$ cat src/rtl/cache_pkg.sv
// Shared types and helpers for the direct-mapped write-back cache.
// Address-field and merge helpers work on wide containers; callers cast to their own widths.
package cache_pkg;

  typedef enum logic [2:0] {
    IDLE,
    LOOKUP,
    WB_REQ,
    WB_WAIT,
    RF_REQ,
    RF_WAIT,
    RESP
  } state_t;

  localparam logic [1:0] RESP_OKAY = 2'b00;

  localparam int MAX_AW = 64;
  localparam int MAX_DW = 256;

  // Extract addr[lsb +: width]; width 0 yields 0.
  function automatic logic [MAX_AW-1:0] addr_field(input logic [MAX_AW-1:0] addr,
                                                   input int lsb, input int width);
    logic [MAX_AW-1:0] mask;
    mask = (width >= MAX_AW) ? '1 : ((MAX_AW'(1) << width) - MAX_AW'(1));
    return (addr >> lsb) & mask;
  endfunction

  function automatic logic [MAX_AW-1:0] line_align(input logic [MAX_AW-1:0] addr,
                                                   input int off_bits);
    return addr & ~((MAX_AW'(1) << off_bits) - MAX_AW'(1));
  endfunction

  function automatic logic [MAX_DW-1:0] byte_merge(input logic [MAX_DW-1:0]   word,
                                                   input logic [MAX_DW-1:0]   wdata,
                                                   input logic [MAX_DW/8-1:0] wstrb);
    logic [MAX_DW-1:0] res;
    res = word;
    for (int b = 0; b < MAX_DW/8; b++)
      if (wstrb[b]) res[b*8 +: 8] = wdata[b*8 +: 8];
    return res;
  endfunction

endpackage

$ cat src/rtl/cache_array.sv
// Tag/valid/dirty/data storage: async-reset valid+dirty, synchronous writes, combinational read.
module cache_array
  import cache_pkg::*;
#(
  parameter int TAG_BITS   = 28,
  parameter int IDX_BITS   = 3,
  parameter int NUM_LINES  = 8,
  parameter int DATA_WIDTH = 32,
  parameter int WORDS      = 4,
  parameter int WSEL_BITS  = 2
) (
  input  logic                        clk,
  input  logic                        rst_n,
  input  logic [IDX_BITS-1:0]         idx,
  output logic                        rd_valid,
  output logic                        rd_dirty,
  output logic [TAG_BITS-1:0]         rd_tag,
  output logic [WORDS*DATA_WIDTH-1:0] rd_line,
  input  logic                        line_we,
  input  logic [TAG_BITS-1:0]         line_tag,
  input  logic [WORDS*DATA_WIDTH-1:0] line_data,
  input  logic                        line_dirty,
  input  logic                        word_we,
  input  logic [WSEL_BITS-1:0]        word_sel,
  input  logic [DATA_WIDTH-1:0]       word_data,
  input  logic                        clean_we
);

  logic [NUM_LINES-1:0]                 valid;
  logic [NUM_LINES-1:0]                 dirty;
  logic [TAG_BITS-1:0]                  tags [NUM_LINES];
  logic [WORDS-1:0][DATA_WIDTH-1:0]     data [NUM_LINES];

  assign rd_valid = valid[idx];
  assign rd_dirty = dirty[idx];
  assign rd_tag   = tags[idx];
  assign rd_line  = data[idx];

  always_ff @(posedge clk or negedge rst_n) begin
    if (!rst_n) begin
      valid <= '0;
      dirty <= '0;
    end else begin
      if (line_we) begin
        valid[idx] <= 1'b1;
        dirty[idx] <= line_dirty;
      end
      if (word_we)  dirty[idx] <= 1'b1;
      if (clean_we) dirty[idx] <= 1'b0;
    end
  end

  // Tag and data contents are meaningless until valid is set, so no reset.
  always_ff @(posedge clk) begin
    if (line_we) begin
      tags[idx] <= line_tag;
      data[idx] <= line_data;
    end
    if (word_we) data[idx][word_sel] <= word_data;
  end

endmodule

$ cat src/rtl/cache_core.sv
// Direct-mapped write-back, write-allocate cache; one request and one memory transaction at a time.
// Define CACHE_STATS_EN to add saturating hit/miss counters (stat_hits, stat_misses).
module cache_core
  import cache_pkg::*;
#(
  parameter int ADDR_WIDTH = 32,
  parameter int DATA_WIDTH = 32,
  parameter int LINE_BYTES = 16,
  parameter int NUM_LINES  = 8
) (
  input  logic                      clk,
  input  logic                      rst_n,
  input  logic                      core_req_valid,
  output logic                      core_req_ready,
  input  logic                      core_req_we,
  input  logic [ADDR_WIDTH-1:0]     core_req_addr,
  input  logic [DATA_WIDTH-1:0]     core_req_wdata,
  input  logic [DATA_WIDTH/8-1:0]   core_req_wstrb,
  output logic                      core_resp_valid,
  output logic                      core_resp_is_write,
  output logic [DATA_WIDTH-1:0]     core_resp_rdata,
  output logic [1:0]                core_resp_resp,
  output logic                      mem_req_valid,
  input  logic                      mem_req_ready,
  output logic                      mem_req_we,
  output logic [ADDR_WIDTH-1:0]     mem_req_addr,
  output logic [LINE_BYTES*8-1:0]   mem_req_wline,
  input  logic                      mem_resp_valid,
  input  logic [LINE_BYTES*8-1:0]   mem_resp_rline
`ifdef CACHE_STATS_EN
  ,
  output logic [31:0]               stat_hits,
  output logic [31:0]               stat_misses
`endif
);

  localparam int OFF_BITS  = $clog2(LINE_BYTES);
  localparam int IDX_BITS  = $clog2(NUM_LINES);
  localparam int TAG_BITS  = ADDR_WIDTH - IDX_BITS - OFF_BITS;
  localparam int WORDS     = LINE_BYTES * 8 / DATA_WIDTH;
  localparam int LINE_BITS = LINE_BYTES * 8;
  localparam int BYTE_OFF  = $clog2(DATA_WIDTH / 8);
  localparam int WSEL_BITS = (WORDS > 1) ? $clog2(WORDS) : 1;

  state_t                    state;
  logic                      r_we;
  logic [ADDR_WIDTH-1:0]     r_addr;
  logic [DATA_WIDTH-1:0]     r_wdata;
  logic [DATA_WIDTH/8-1:0]   r_wstrb;
  logic [DATA_WIDTH-1:0]     r_rdata;

  logic [IDX_BITS-1:0]       req_idx;
  logic [TAG_BITS-1:0]       req_tag;
  logic [WSEL_BITS-1:0]      req_word;
  logic [ADDR_WIDTH-1:0]     req_line_addr;

  logic                      rd_valid, rd_dirty;
  logic [TAG_BITS-1:0]       rd_tag;
  logic [LINE_BITS-1:0]      rd_line;

  logic                      hit;
  logic [DATA_WIDTH-1:0]     hit_word, hit_merged, rf_word;
  logic [LINE_BITS-1:0]      rf_line;
  logic                      line_we, word_we, clean_we;

  assign req_idx       = IDX_BITS'(addr_field(MAX_AW'(r_addr), OFF_BITS, IDX_BITS));
  assign req_tag       = TAG_BITS'(addr_field(MAX_AW'(r_addr), OFF_BITS + IDX_BITS, TAG_BITS));
  assign req_word      = WSEL_BITS'(addr_field(MAX_AW'(r_addr), BYTE_OFF, OFF_BITS - BYTE_OFF));
  assign req_line_addr = ADDR_WIDTH'(line_align(MAX_AW'(r_addr), OFF_BITS));

  assign hit        = rd_valid && (rd_tag == req_tag);
  assign hit_word   = rd_line[int'(req_word)*DATA_WIDTH +: DATA_WIDTH];
  assign hit_merged = DATA_WIDTH'(byte_merge(MAX_DW'(hit_word), MAX_DW'(r_wdata),
                                             (MAX_DW/8)'(r_wstrb)));
  assign rf_word    = mem_resp_rline[int'(req_word)*DATA_WIDTH +: DATA_WIDTH];

  // Write-miss data is merged into the refill line so install and update share one edge.
  always_comb begin
    rf_line = mem_resp_rline;
    if (r_we)
      rf_line[int'(req_word)*DATA_WIDTH +: DATA_WIDTH] =
        DATA_WIDTH'(byte_merge(MAX_DW'(rf_word), MAX_DW'(r_wdata), (MAX_DW/8)'(r_wstrb)));
  end

  assign word_we        = (state == LOOKUP) && hit && r_we;
  assign line_we        = (state == RF_WAIT) && mem_resp_valid;
  assign clean_we       = (state == WB_WAIT) && mem_resp_valid;
  assign core_req_ready = (state == IDLE);

  cache_array #(
    .TAG_BITS  (TAG_BITS),
    .IDX_BITS  (IDX_BITS),
    .NUM_LINES (NUM_LINES),
    .DATA_WIDTH(DATA_WIDTH),
    .WORDS     (WORDS),
    .WSEL_BITS (WSEL_BITS)
  ) u_array (
    .clk       (clk),
    .rst_n     (rst_n),
    .idx       (req_idx),
    .rd_valid  (rd_valid),
    .rd_dirty  (rd_dirty),
    .rd_tag    (rd_tag),
    .rd_line   (rd_line),
    .line_we   (line_we),
    .line_tag  (req_tag),
    .line_data (rf_line),
    .line_dirty(r_we),
    .word_we   (word_we),
    .word_sel  (req_word),
    .word_data (hit_merged),
    .clean_we  (clean_we)
  );

  always_ff @(posedge clk or negedge rst_n) begin
    if (!rst_n) begin
      state              <= IDLE;
      r_we               <= 1'b0;
      r_addr             <= '0;
      r_wdata            <= '0;
      r_wstrb            <= '0;
      r_rdata            <= '0;
      core_resp_valid    <= 1'b0;
      core_resp_is_write <= 1'b0;
      core_resp_rdata    <= '0;
      core_resp_resp     <= RESP_OKAY;
      mem_req_valid      <= 1'b0;
      mem_req_we         <= 1'b0;
      mem_req_addr       <= '0;
      mem_req_wline      <= '0;
    end else begin
      core_resp_valid <= 1'b0;
      case (state)
        IDLE: if (core_req_valid) begin
          r_we    <= core_req_we;
          r_addr  <= core_req_addr;
          r_wdata <= core_req_wdata;
          r_wstrb <= core_req_wstrb;
          state   <= LOOKUP;
        end
        LOOKUP: begin
          if (hit) begin
            if (!r_we) r_rdata <= hit_word;
            state <= RESP;
          end else if (rd_valid && rd_dirty) begin
            mem_req_valid <= 1'b1;
            mem_req_we    <= 1'b1;
            mem_req_addr  <= {rd_tag, req_idx, OFF_BITS'(0)};
            mem_req_wline <= rd_line;
            state         <= WB_REQ;
          end else begin
            mem_req_valid <= 1'b1;
            mem_req_we    <= 1'b0;
            mem_req_addr  <= req_line_addr;
            state         <= RF_REQ;
          end
        end
        WB_REQ: if (mem_req_ready) begin
          mem_req_valid <= 1'b0;
          state         <= WB_WAIT;
        end
        WB_WAIT: if (mem_resp_valid) begin
          mem_req_valid <= 1'b1;
          mem_req_we    <= 1'b0;
          mem_req_addr  <= req_line_addr;
          state         <= RF_REQ;
        end
        RF_REQ: if (mem_req_ready) begin
          mem_req_valid <= 1'b0;
          state         <= RF_WAIT;
        end
        RF_WAIT: if (mem_resp_valid) begin
          if (!r_we) r_rdata <= rf_word;
          state <= RESP;
        end
        RESP: begin
          core_resp_valid    <= 1'b1;
          core_resp_is_write <= r_we;
          core_resp_rdata    <= r_we ? '0 : r_rdata;
          core_resp_resp     <= RESP_OKAY;
          state              <= IDLE;
        end
        default: state <= IDLE;
      endcase
    end
  end

`ifdef CACHE_STATS_EN
  always_ff @(posedge clk or negedge rst_n) begin
    if (!rst_n) begin
      stat_hits   <= '0;
      stat_misses <= '0;
    end else if (state == LOOKUP) begin
      if (hit) begin
        if (stat_hits != '1) stat_hits <= stat_hits + 32'd1;
      end else begin
        if (stat_misses != '1) stat_misses <= stat_misses + 32'd1;
      end
    end
  end
`endif

endmodule

$ cat config.mk
export PLATFORM = ihp-sg13g2
export DESIGN_NAME = cache_core
export DESIGN_NICKNAME = d
export VERILOG_FILES = /design/src/rtl/cache_pkg.sv /design/src/rtl/cache_array.sv /design/src/rtl/cache_core.sv
export SDC_FILE = /design/constraint.sdc
export NUM_CORES = 2
export LEC_CHECK = 0
export ABC_AREA = 0
export BUFFER_PORTS_ARGS = -buffer_cell sg13g2_buf_2
export CORE_MARGIN = 18
export CORE_UTILIZATION = 66
export DETAILED_ROUTE_END_ITERATION = 7
export PLACE_DENSITY = 0.95
export RECOVER_POWER = 100
export SETUP_SLACK_MARGIN = 0.02
export SLEW_MARGIN = 30
export SYNTH_ARGS = -nofsm -noshare
export SYNTH_HDL_FRONTEND = slang
export SYNTH_SLANG_ARGS = --single-unit
$ cat constraint.sdc
create_clock -name clk -period 3.3 [get_ports clk]
set_input_delay 0.165 -clock clk [delete_from_list [all_inputs] [get_ports clk]]
set_output_delay 0.165 -clock clk [all_outputs]
set_load 0.1 [all_outputs]
# ---- Word-level counts from Yosys, hierarchy flattened
# Memory sizes are Yosys's and may differ from the RTL's.
# Cells that the tools add are included.
dict set report classes {
  n_shift 4
  reduce_logical 19
  order_cmp 4
  muxes 185
  add_sub_neg 1
  n_bitwise 133
  n_eq_ne 17
}
# operator n
set ops {}
lappend ops {{2-to-1 mux 32 bit} 9}
lappend ops {{2-to-1 mux 128 bit} 2}
lappend ops {{indexed part select 128 x 8 -> 32 bit} 2}
lappend ops {{2-to-1 mux 1 bit} 141}
lappend ops {{bitwise mux 128 bit} 1}
lappend ops {{bitwise OR 1 bit} 128}
lappend ops {{one-hot mux 32 bit (2 select lines)} 2}
lappend ops {{variable shift 32 x 33 -> 128 bit, first input constant} 1}
lappend ops {{indexed part select 32 x 33 -> 128 bit} 1}
lappend ops {{2-to-1 mux 8 bit} 15}
lappend ops {{demux 32 bit (select 2 bit)} 1}
lappend ops {{negation 7 -> 33 bit} 1}
lappend ops {{== test 25 bit} 1}
lappend ops {{2-to-1 mux 3 bit} 7}
lappend ops {{!= test 2 bit, second input constant} 9}
lappend ops {{one-hot mux 3 bit (6 select lines)} 1}
lappend ops {{bitwise OR 8 bit} 2}
lappend ops {{AND reduction 5 bit} 2}
lappend ops {{== test 3 bit, second input constant} 3}
lappend ops {{bitwise AND 8 bit} 1}
lappend ops {{bitwise mux 8 bit} 1}
lappend ops {{logical AND 1 bit} 8}
lappend ops {{inverter 8 bit} 1}
lappend ops {{binary-select mux 1 bit (select 3 bit)} 2}
lappend ops {{18 further kinds} 21}
dict set report totals {
  ramBits 1224
  input_bits 202
  n_memories 2
  elab_cells 380
  out_inout_bits 199
  register_bits 316
}
# name depth width rd rd_ports_with_merged_regs write_ports line
set memory_table {}
lappend memory_table {u_array.data 8 128 1 0 1 cache_array.sv:32} ;# logic [WORDS-1:0][DATA_WIDTH-1:0] data [NUM_LINES];
lappend memory_table {u_array.tags 8 25 1 0 1 cache_array.sv:31} ;# logic [TAG_BITS-1:0] tags [NUM_LINES];

# ---- Depth between registers and ports, before layout
dict set report logic_depth {
  depth_word 10
  mapped_depth 19
  mapped_depth_nobuf 10
}

# ---- Hierarchy
# Synthesis repeated with hierarchy kept, for this count alone.
dict set report unflattened {
  hier_cells 6115
  area_unflattened_um2 139848.9
}
# mod seq_area_each_um2 n_inst area_per_inst_um2 cells_each
set modules_own_cells {}
lappend modules_own_cells {cache_array 60746.1 1 110947.4 4787}
lappend modules_own_cells {cache_core 14402.7 1 28901.5 1328}

# ---- Worst setup path after synthesis
# OpenSTA, ideal clock, no wires.
dict set report synth_path {
  path_kind {register -> register}
  startpoint {register state[0]}
  endpoint {register r_wstrb[1]}
  period_less_slack_ns 2.303
  path_stages_with_launch 9
  required_time_ns 3.180
  n_path_buf 5
  setup_ns 0.120
  t_arrival_ns 2.183
  setup_slack_ns 0.997
  cell_sequence {dfrbpq_1 buf_1 buf_1 nor3_1 nand2_1 buf_1 buf_1 buf_1 mux2_1}
}
dict set report synth_between {
  elab_chain_cells 2
}
# item line
set synth_rtl {}
lappend synth_rtl {{from (decl)} cache_core.sv:45} ;# state_t state;
lappend synth_rtl {{from (signal assigned)} cache_core.sv:117} ;# state <= IDLE;
lappend synth_rtl {{from (signal assigned)} cache_core.sv:139} ;# state <= LOOKUP;
lappend synth_rtl {{from (signal assigned)} cache_core.sv:144} ;# state <= RESP;
lappend synth_rtl {{logical NOT 3 bit} n/a}
lappend synth_rtl {{named net core_req_ready} cache_core.sv:14} ;# output logic core_req_ready,
lappend synth_rtl {{AND reduction 2 bit (no source line)} n/a}
lappend synth_rtl {{to (signal assigned)} cache_core.sv:138} ;# r_wstrb <= core_req_wstrb;
lappend synth_rtl {{to (decl)} cache_core.sv:49} ;# logic [DATA_WIDTH/8-1:0] r_wstrb;
# The timed path passes the listed nets, and every way through them passes these cells.
# A chain may end at the register's enable or synchronous reset.

# ---- Worst setup path in the final report
dict set report layout_path {
  startpoint {register r_addr[6]}
  endpoint {memory u_array.data[3][52] (netlist name)}
}
dict set report layout_between {
  elab_chain_cells 8
  elab_cells_between_ends 14
  classes_between {eq/ne (1); shift (1); mux (6); bitwise (1); reduce/logical (3); memory (2)}
}
# item line
set layout_rtl {}
lappend layout_rtl {{from (decl)} cache_core.sv:47} ;# logic [ADDR_WIDTH-1:0] r_addr;
lappend layout_rtl {{from (signal assigned)} cache_core.sv:136} ;# r_addr <= core_req_addr;
lappend layout_rtl {{parallel branches: the longest is 8 deep, another holds memory (8 x 128 bit)} n/a}
lappend layout_rtl {{to (decl)} cache_array.sv:32}
# Several ways; the timed one is not identified. The select of a mux whose other input is x is not followed.

==> impl_results.md <==
- Die H: 509 um
- Metal2 Wirelength: 205,000 um
- Comb power frac: 0.377
- Unrepaired setup endpoints after global routing: yes
- Worst relative slew slack: 0.649
- Routed WL per cell: 61.5 um
- Global-route wire length before repair: 790,000 um
- Critical path class: flop to flop
- Die X: 509 um
- # IOs: 401
- Nets: 10,400
- Worst-Margin Slew: 0.880 ns
- Mapped Avg Cell Area: 18.5 um^2
- MaxCap Viol Count: 0
- Routed WL: 626,000 um
- Critical Path Fanout Max: 7
- Min Hold Slack: 0.193 ns
- Switch Pwr: 0.0354 W
- Arr. time, crit path: 3.84 ns
- Antenna violations before repair: 0
- Crit end category: flop
- Pin count of the biggest net entering global routing: 17
- First DRT Iteration DRCs: 19,900
- Worst min path class: input pin to flop
- TritonCTS Buffers: 241
- Global Route Usage Sum: 0.278
- CTS sink cnt: 1,534
- Pint: 0.0574 W
- Clk slew on worst S/H paths: 0.03 ns
- Wire length on Metal4: 183,000 um
- Gpl congestion: 0.617
- Top cell type's share of synthesized area: 0.508
- Setup TNS: -55.30 ns
- H-tree depth: 5
- Count of different cell masters after synthesis: 40
- Final max-slew violation count: 0
- Worst clock skew: 0.0396 ns
- Drt pass-1 iters: 8
- Layout cell share with drive strength beyond 1: 0.114
- Final Critical Period: 3.57 ns
- Buffers added on ports: 392
- Antenna-violating nets left: 0
- Cell count after synthesis: 7,978
- Placed cell area: 0.158 mm^2
- Largest cells by area after synthesis: dfrbpq_1 (51%), nand2_1 (11%), mux2_1 (8.9%)
- PwrDens: 544 mW/mm^2
- Main synth FF type: dfrbpq_1
- Setup WS post-layout: -0.269 ns
- CTS tree: built
- Initial Utilization: 0.667
- Vias: 94,100
- Vias per inst: 9.24
- CP Data Required Time: 3.58 ns
- Root Driver: buf_16
- Area leader, netlist: dfrbpq_1
- # rows: 124
- Core Region: 0.222 mm^2
- Reg power frac: 0.435
- Hpwl dp: 342,000 um
- Fin crit share: 1.08
- Tap cells: 0
- Sw Share: 0.382
- Yosys warns: 1
- Final-report hold violation count: 0
- Failing checks: max-fanout violations, negative setup slack
- Metal3 wire len: 206,000 um
- Final instance area: 0.171 mm^2
- Final setup violating endpoints: 731
- Clk pwr share: 0.188
- Max-fanout violation count: 2
- Yosys reg bits: 1,534
- GRT Residual Overflow: 0
- Top post-synthesis cells by count: nand2_1 (2,339), dfrbpq_1 (1,534), o21ai_1 (1,193), mux2_1 (722), buf_8 (299)
- Worst vdd ir: 17.0 mV
- Vias in the first global route: 80,200
- DR DRC count: 0
- Seq/Total Area, Yosys: 0.508
- Worst-skew pair later-pin latency: 0.47 ns
- Area grow syn2layout: 15.5%
- Mapped cell area: 0.148 mm^2
- Lkg Pwr: 4910 nW
- CTS Buffer Depth: 4
- Die area: 0.259 mm^2
- Max Freq: 280 MHz
- Status: complete, but fails checks
- Top-count cell post-synth: nand2_1
- Startpoint Class: flop
==> routing by layer <==
layer	track usage	vias up	share of wire
Metal1	-	31600	-
Metal2	0.592	41600	0.33
Metal3	0.356	16500	0.33
Metal4	0.182	4318	0.29
Metal5	0.0190	-	0.051
==> worst max-delay path: stages, from the launching register on <==
cell and delay, ns:
dfrbpq_2 0.27, buf_1 0.19, buf_2 0.22, nor2b_2 0.22, a22oi_1 0.12, a21oi_1 0.26
nor2_1 0.21, nor4_2 0.22, and4_2 0.32, buf_8 0.12, nand4_1 0.12, buf_4 0.15
a21oi_2 0.36, buf_1 0.32, nand2_1 0.12, o21ai_1 0.19
==> per-stage QoR <==
| step | worst slack, ns | instances | power (W) | util |
|---|---|---|---|---|
| after CTS | 0.0224 | 10100 | 0.0864 | 0.768 |
| after global placement | 0.131 | 9774 | 0.0655 | 0.712 |
| after floorplan | 0.997 | 9206 | 0.0576 | - |
| after detailed placement | -0.00901 | 9774 | 0.0674 | 0.712 |
| after global routing | -0.208 | 10200 | 0.0922 | 0.770 |
| final | -0.269 | 10200 | 0.0928 | 0.770 |
==> kinds of logic (layout without fill, tap and decap cells) <==
kind of cell | Yosys count | count (layout) | share of synthesized area
muxes | 885 | 885 | 0.127
other | 2 | 1233 | 0.0000982
buffers and inverters | 971 | 1938 | 0.0965
DFF | 1534 | 1534 | 0.508
xor gates and xnor gates | 21 | 21 | 0.00206
AOI/OAI and AO/OA | 1778 | 1778 | 0.123
and+or+nand+nor | 2787 | 2787 | 0.143
==> power by group through the flow <==
| stage | Sequential [W] | Combinational, W | Clock [W] |
|---|---|---|---|
| finish | 0.0404 | 0.0350 | 0.0175 |
| global route | 0.0403 | 0.0343 | 0.0175 |
| CTS | 0.0393 | 0.0305 | 0.0165 |
| detailed placement | 0.0390 | 0.0284 | 0 |
| global placement | 0.0385 | 0.0270 | 0 |
| floorplan | 0.0403 | 0.0172 | 0 |
==> registers in the layout, summed over array words and instances (netlist names) <==
signal	cells
r_rdata	32
mem_req_we	1
core_resp_is_write	1
mem_req_wline	128
r_wstrb	4
r_addr	30
state	3
core_resp_rdata	32
core_resp_valid	1
u_array.data	1024
mem_req_addr	28
r_wdata	32
u_array.valid	8
mem_req_valid	1
u_array.dirty	8
r_we	1
u_array.tags	200
==> worst paths after layout <==
path                       slack, ns                     startpoint  cells past startpoint                              end
min                             0.19             mem_resp_rline[41]                      4    u_array.data[4][41]$_DFFE_PP_
min in group asynchronous       0.51                          rst_n                      2  core_resp_rdata[12]$_DFFE_PN0P_
max                            -0.27          r_addr[6]$_DFFE_PN0P_                     15    u_array.data[3][52]$_DFFE_PP_
min reg2reg                     0.29  u_array.data[6][40]$_DFFE_PP_                      2    u_array.data[6][40]$_DFFE_PP_
max in group asynchronous       1.28                          rst_n                      7  core_resp_rdata[28]$_DFFE_PN0P_
max reg2reg                    -0.27          r_addr[6]$_DFFE_PN0P_                     15    u_array.data[3][52]$_DFFE_PP_
==> placed cells by master, fill, tap and decap left out, types with 17 or more instances in the layout <==
cell type	instances
a21o_1	48
a21oi_1	61
a21oi_2	138
a221oi_1	138
a22oi_1	197
and2_1	23
buf_1	885
buf_16	241
buf_2	426
buf_4	131
buf_8	156
dfrbpq_1	1532
dlygate4sd3_1	68
inv_1	26
mux2_1	721
mux2_2	29
mux4_1	135
nand2_1	2336
nand2b_1	210
nand3_1	47
nand4_1	19
nor2_1	58
nor2b_1	23
o21ai_1	1193
tiehi	1224
xnor2_1	17
==> final cells by class <==
class	instances	area, um^2
tie	1230	8930
antenna	3	16.3
inverter	29	178
clock buffer	241	10900
multi-input combinational	5471	58500
clock inverter	2	10.9
fill	6618	50900
sequential	1534	75200
timing repair buffer	1666	17000
==> what timing repair did <==
| action | in CTS | in global routing |
|---|---|---|
| hold buffers | 68 | 0 |
| gates resized for setup | 34 | 82 |
| hold endpoints to repair | 69 | 0 |
| pin swaps | 16 | 45 |
| setup buffers | 23 | 66 |
| endpoints found under the setup margin | 1077 | 1103 |
Note: power is estimated with default switching activity, not from simulation.
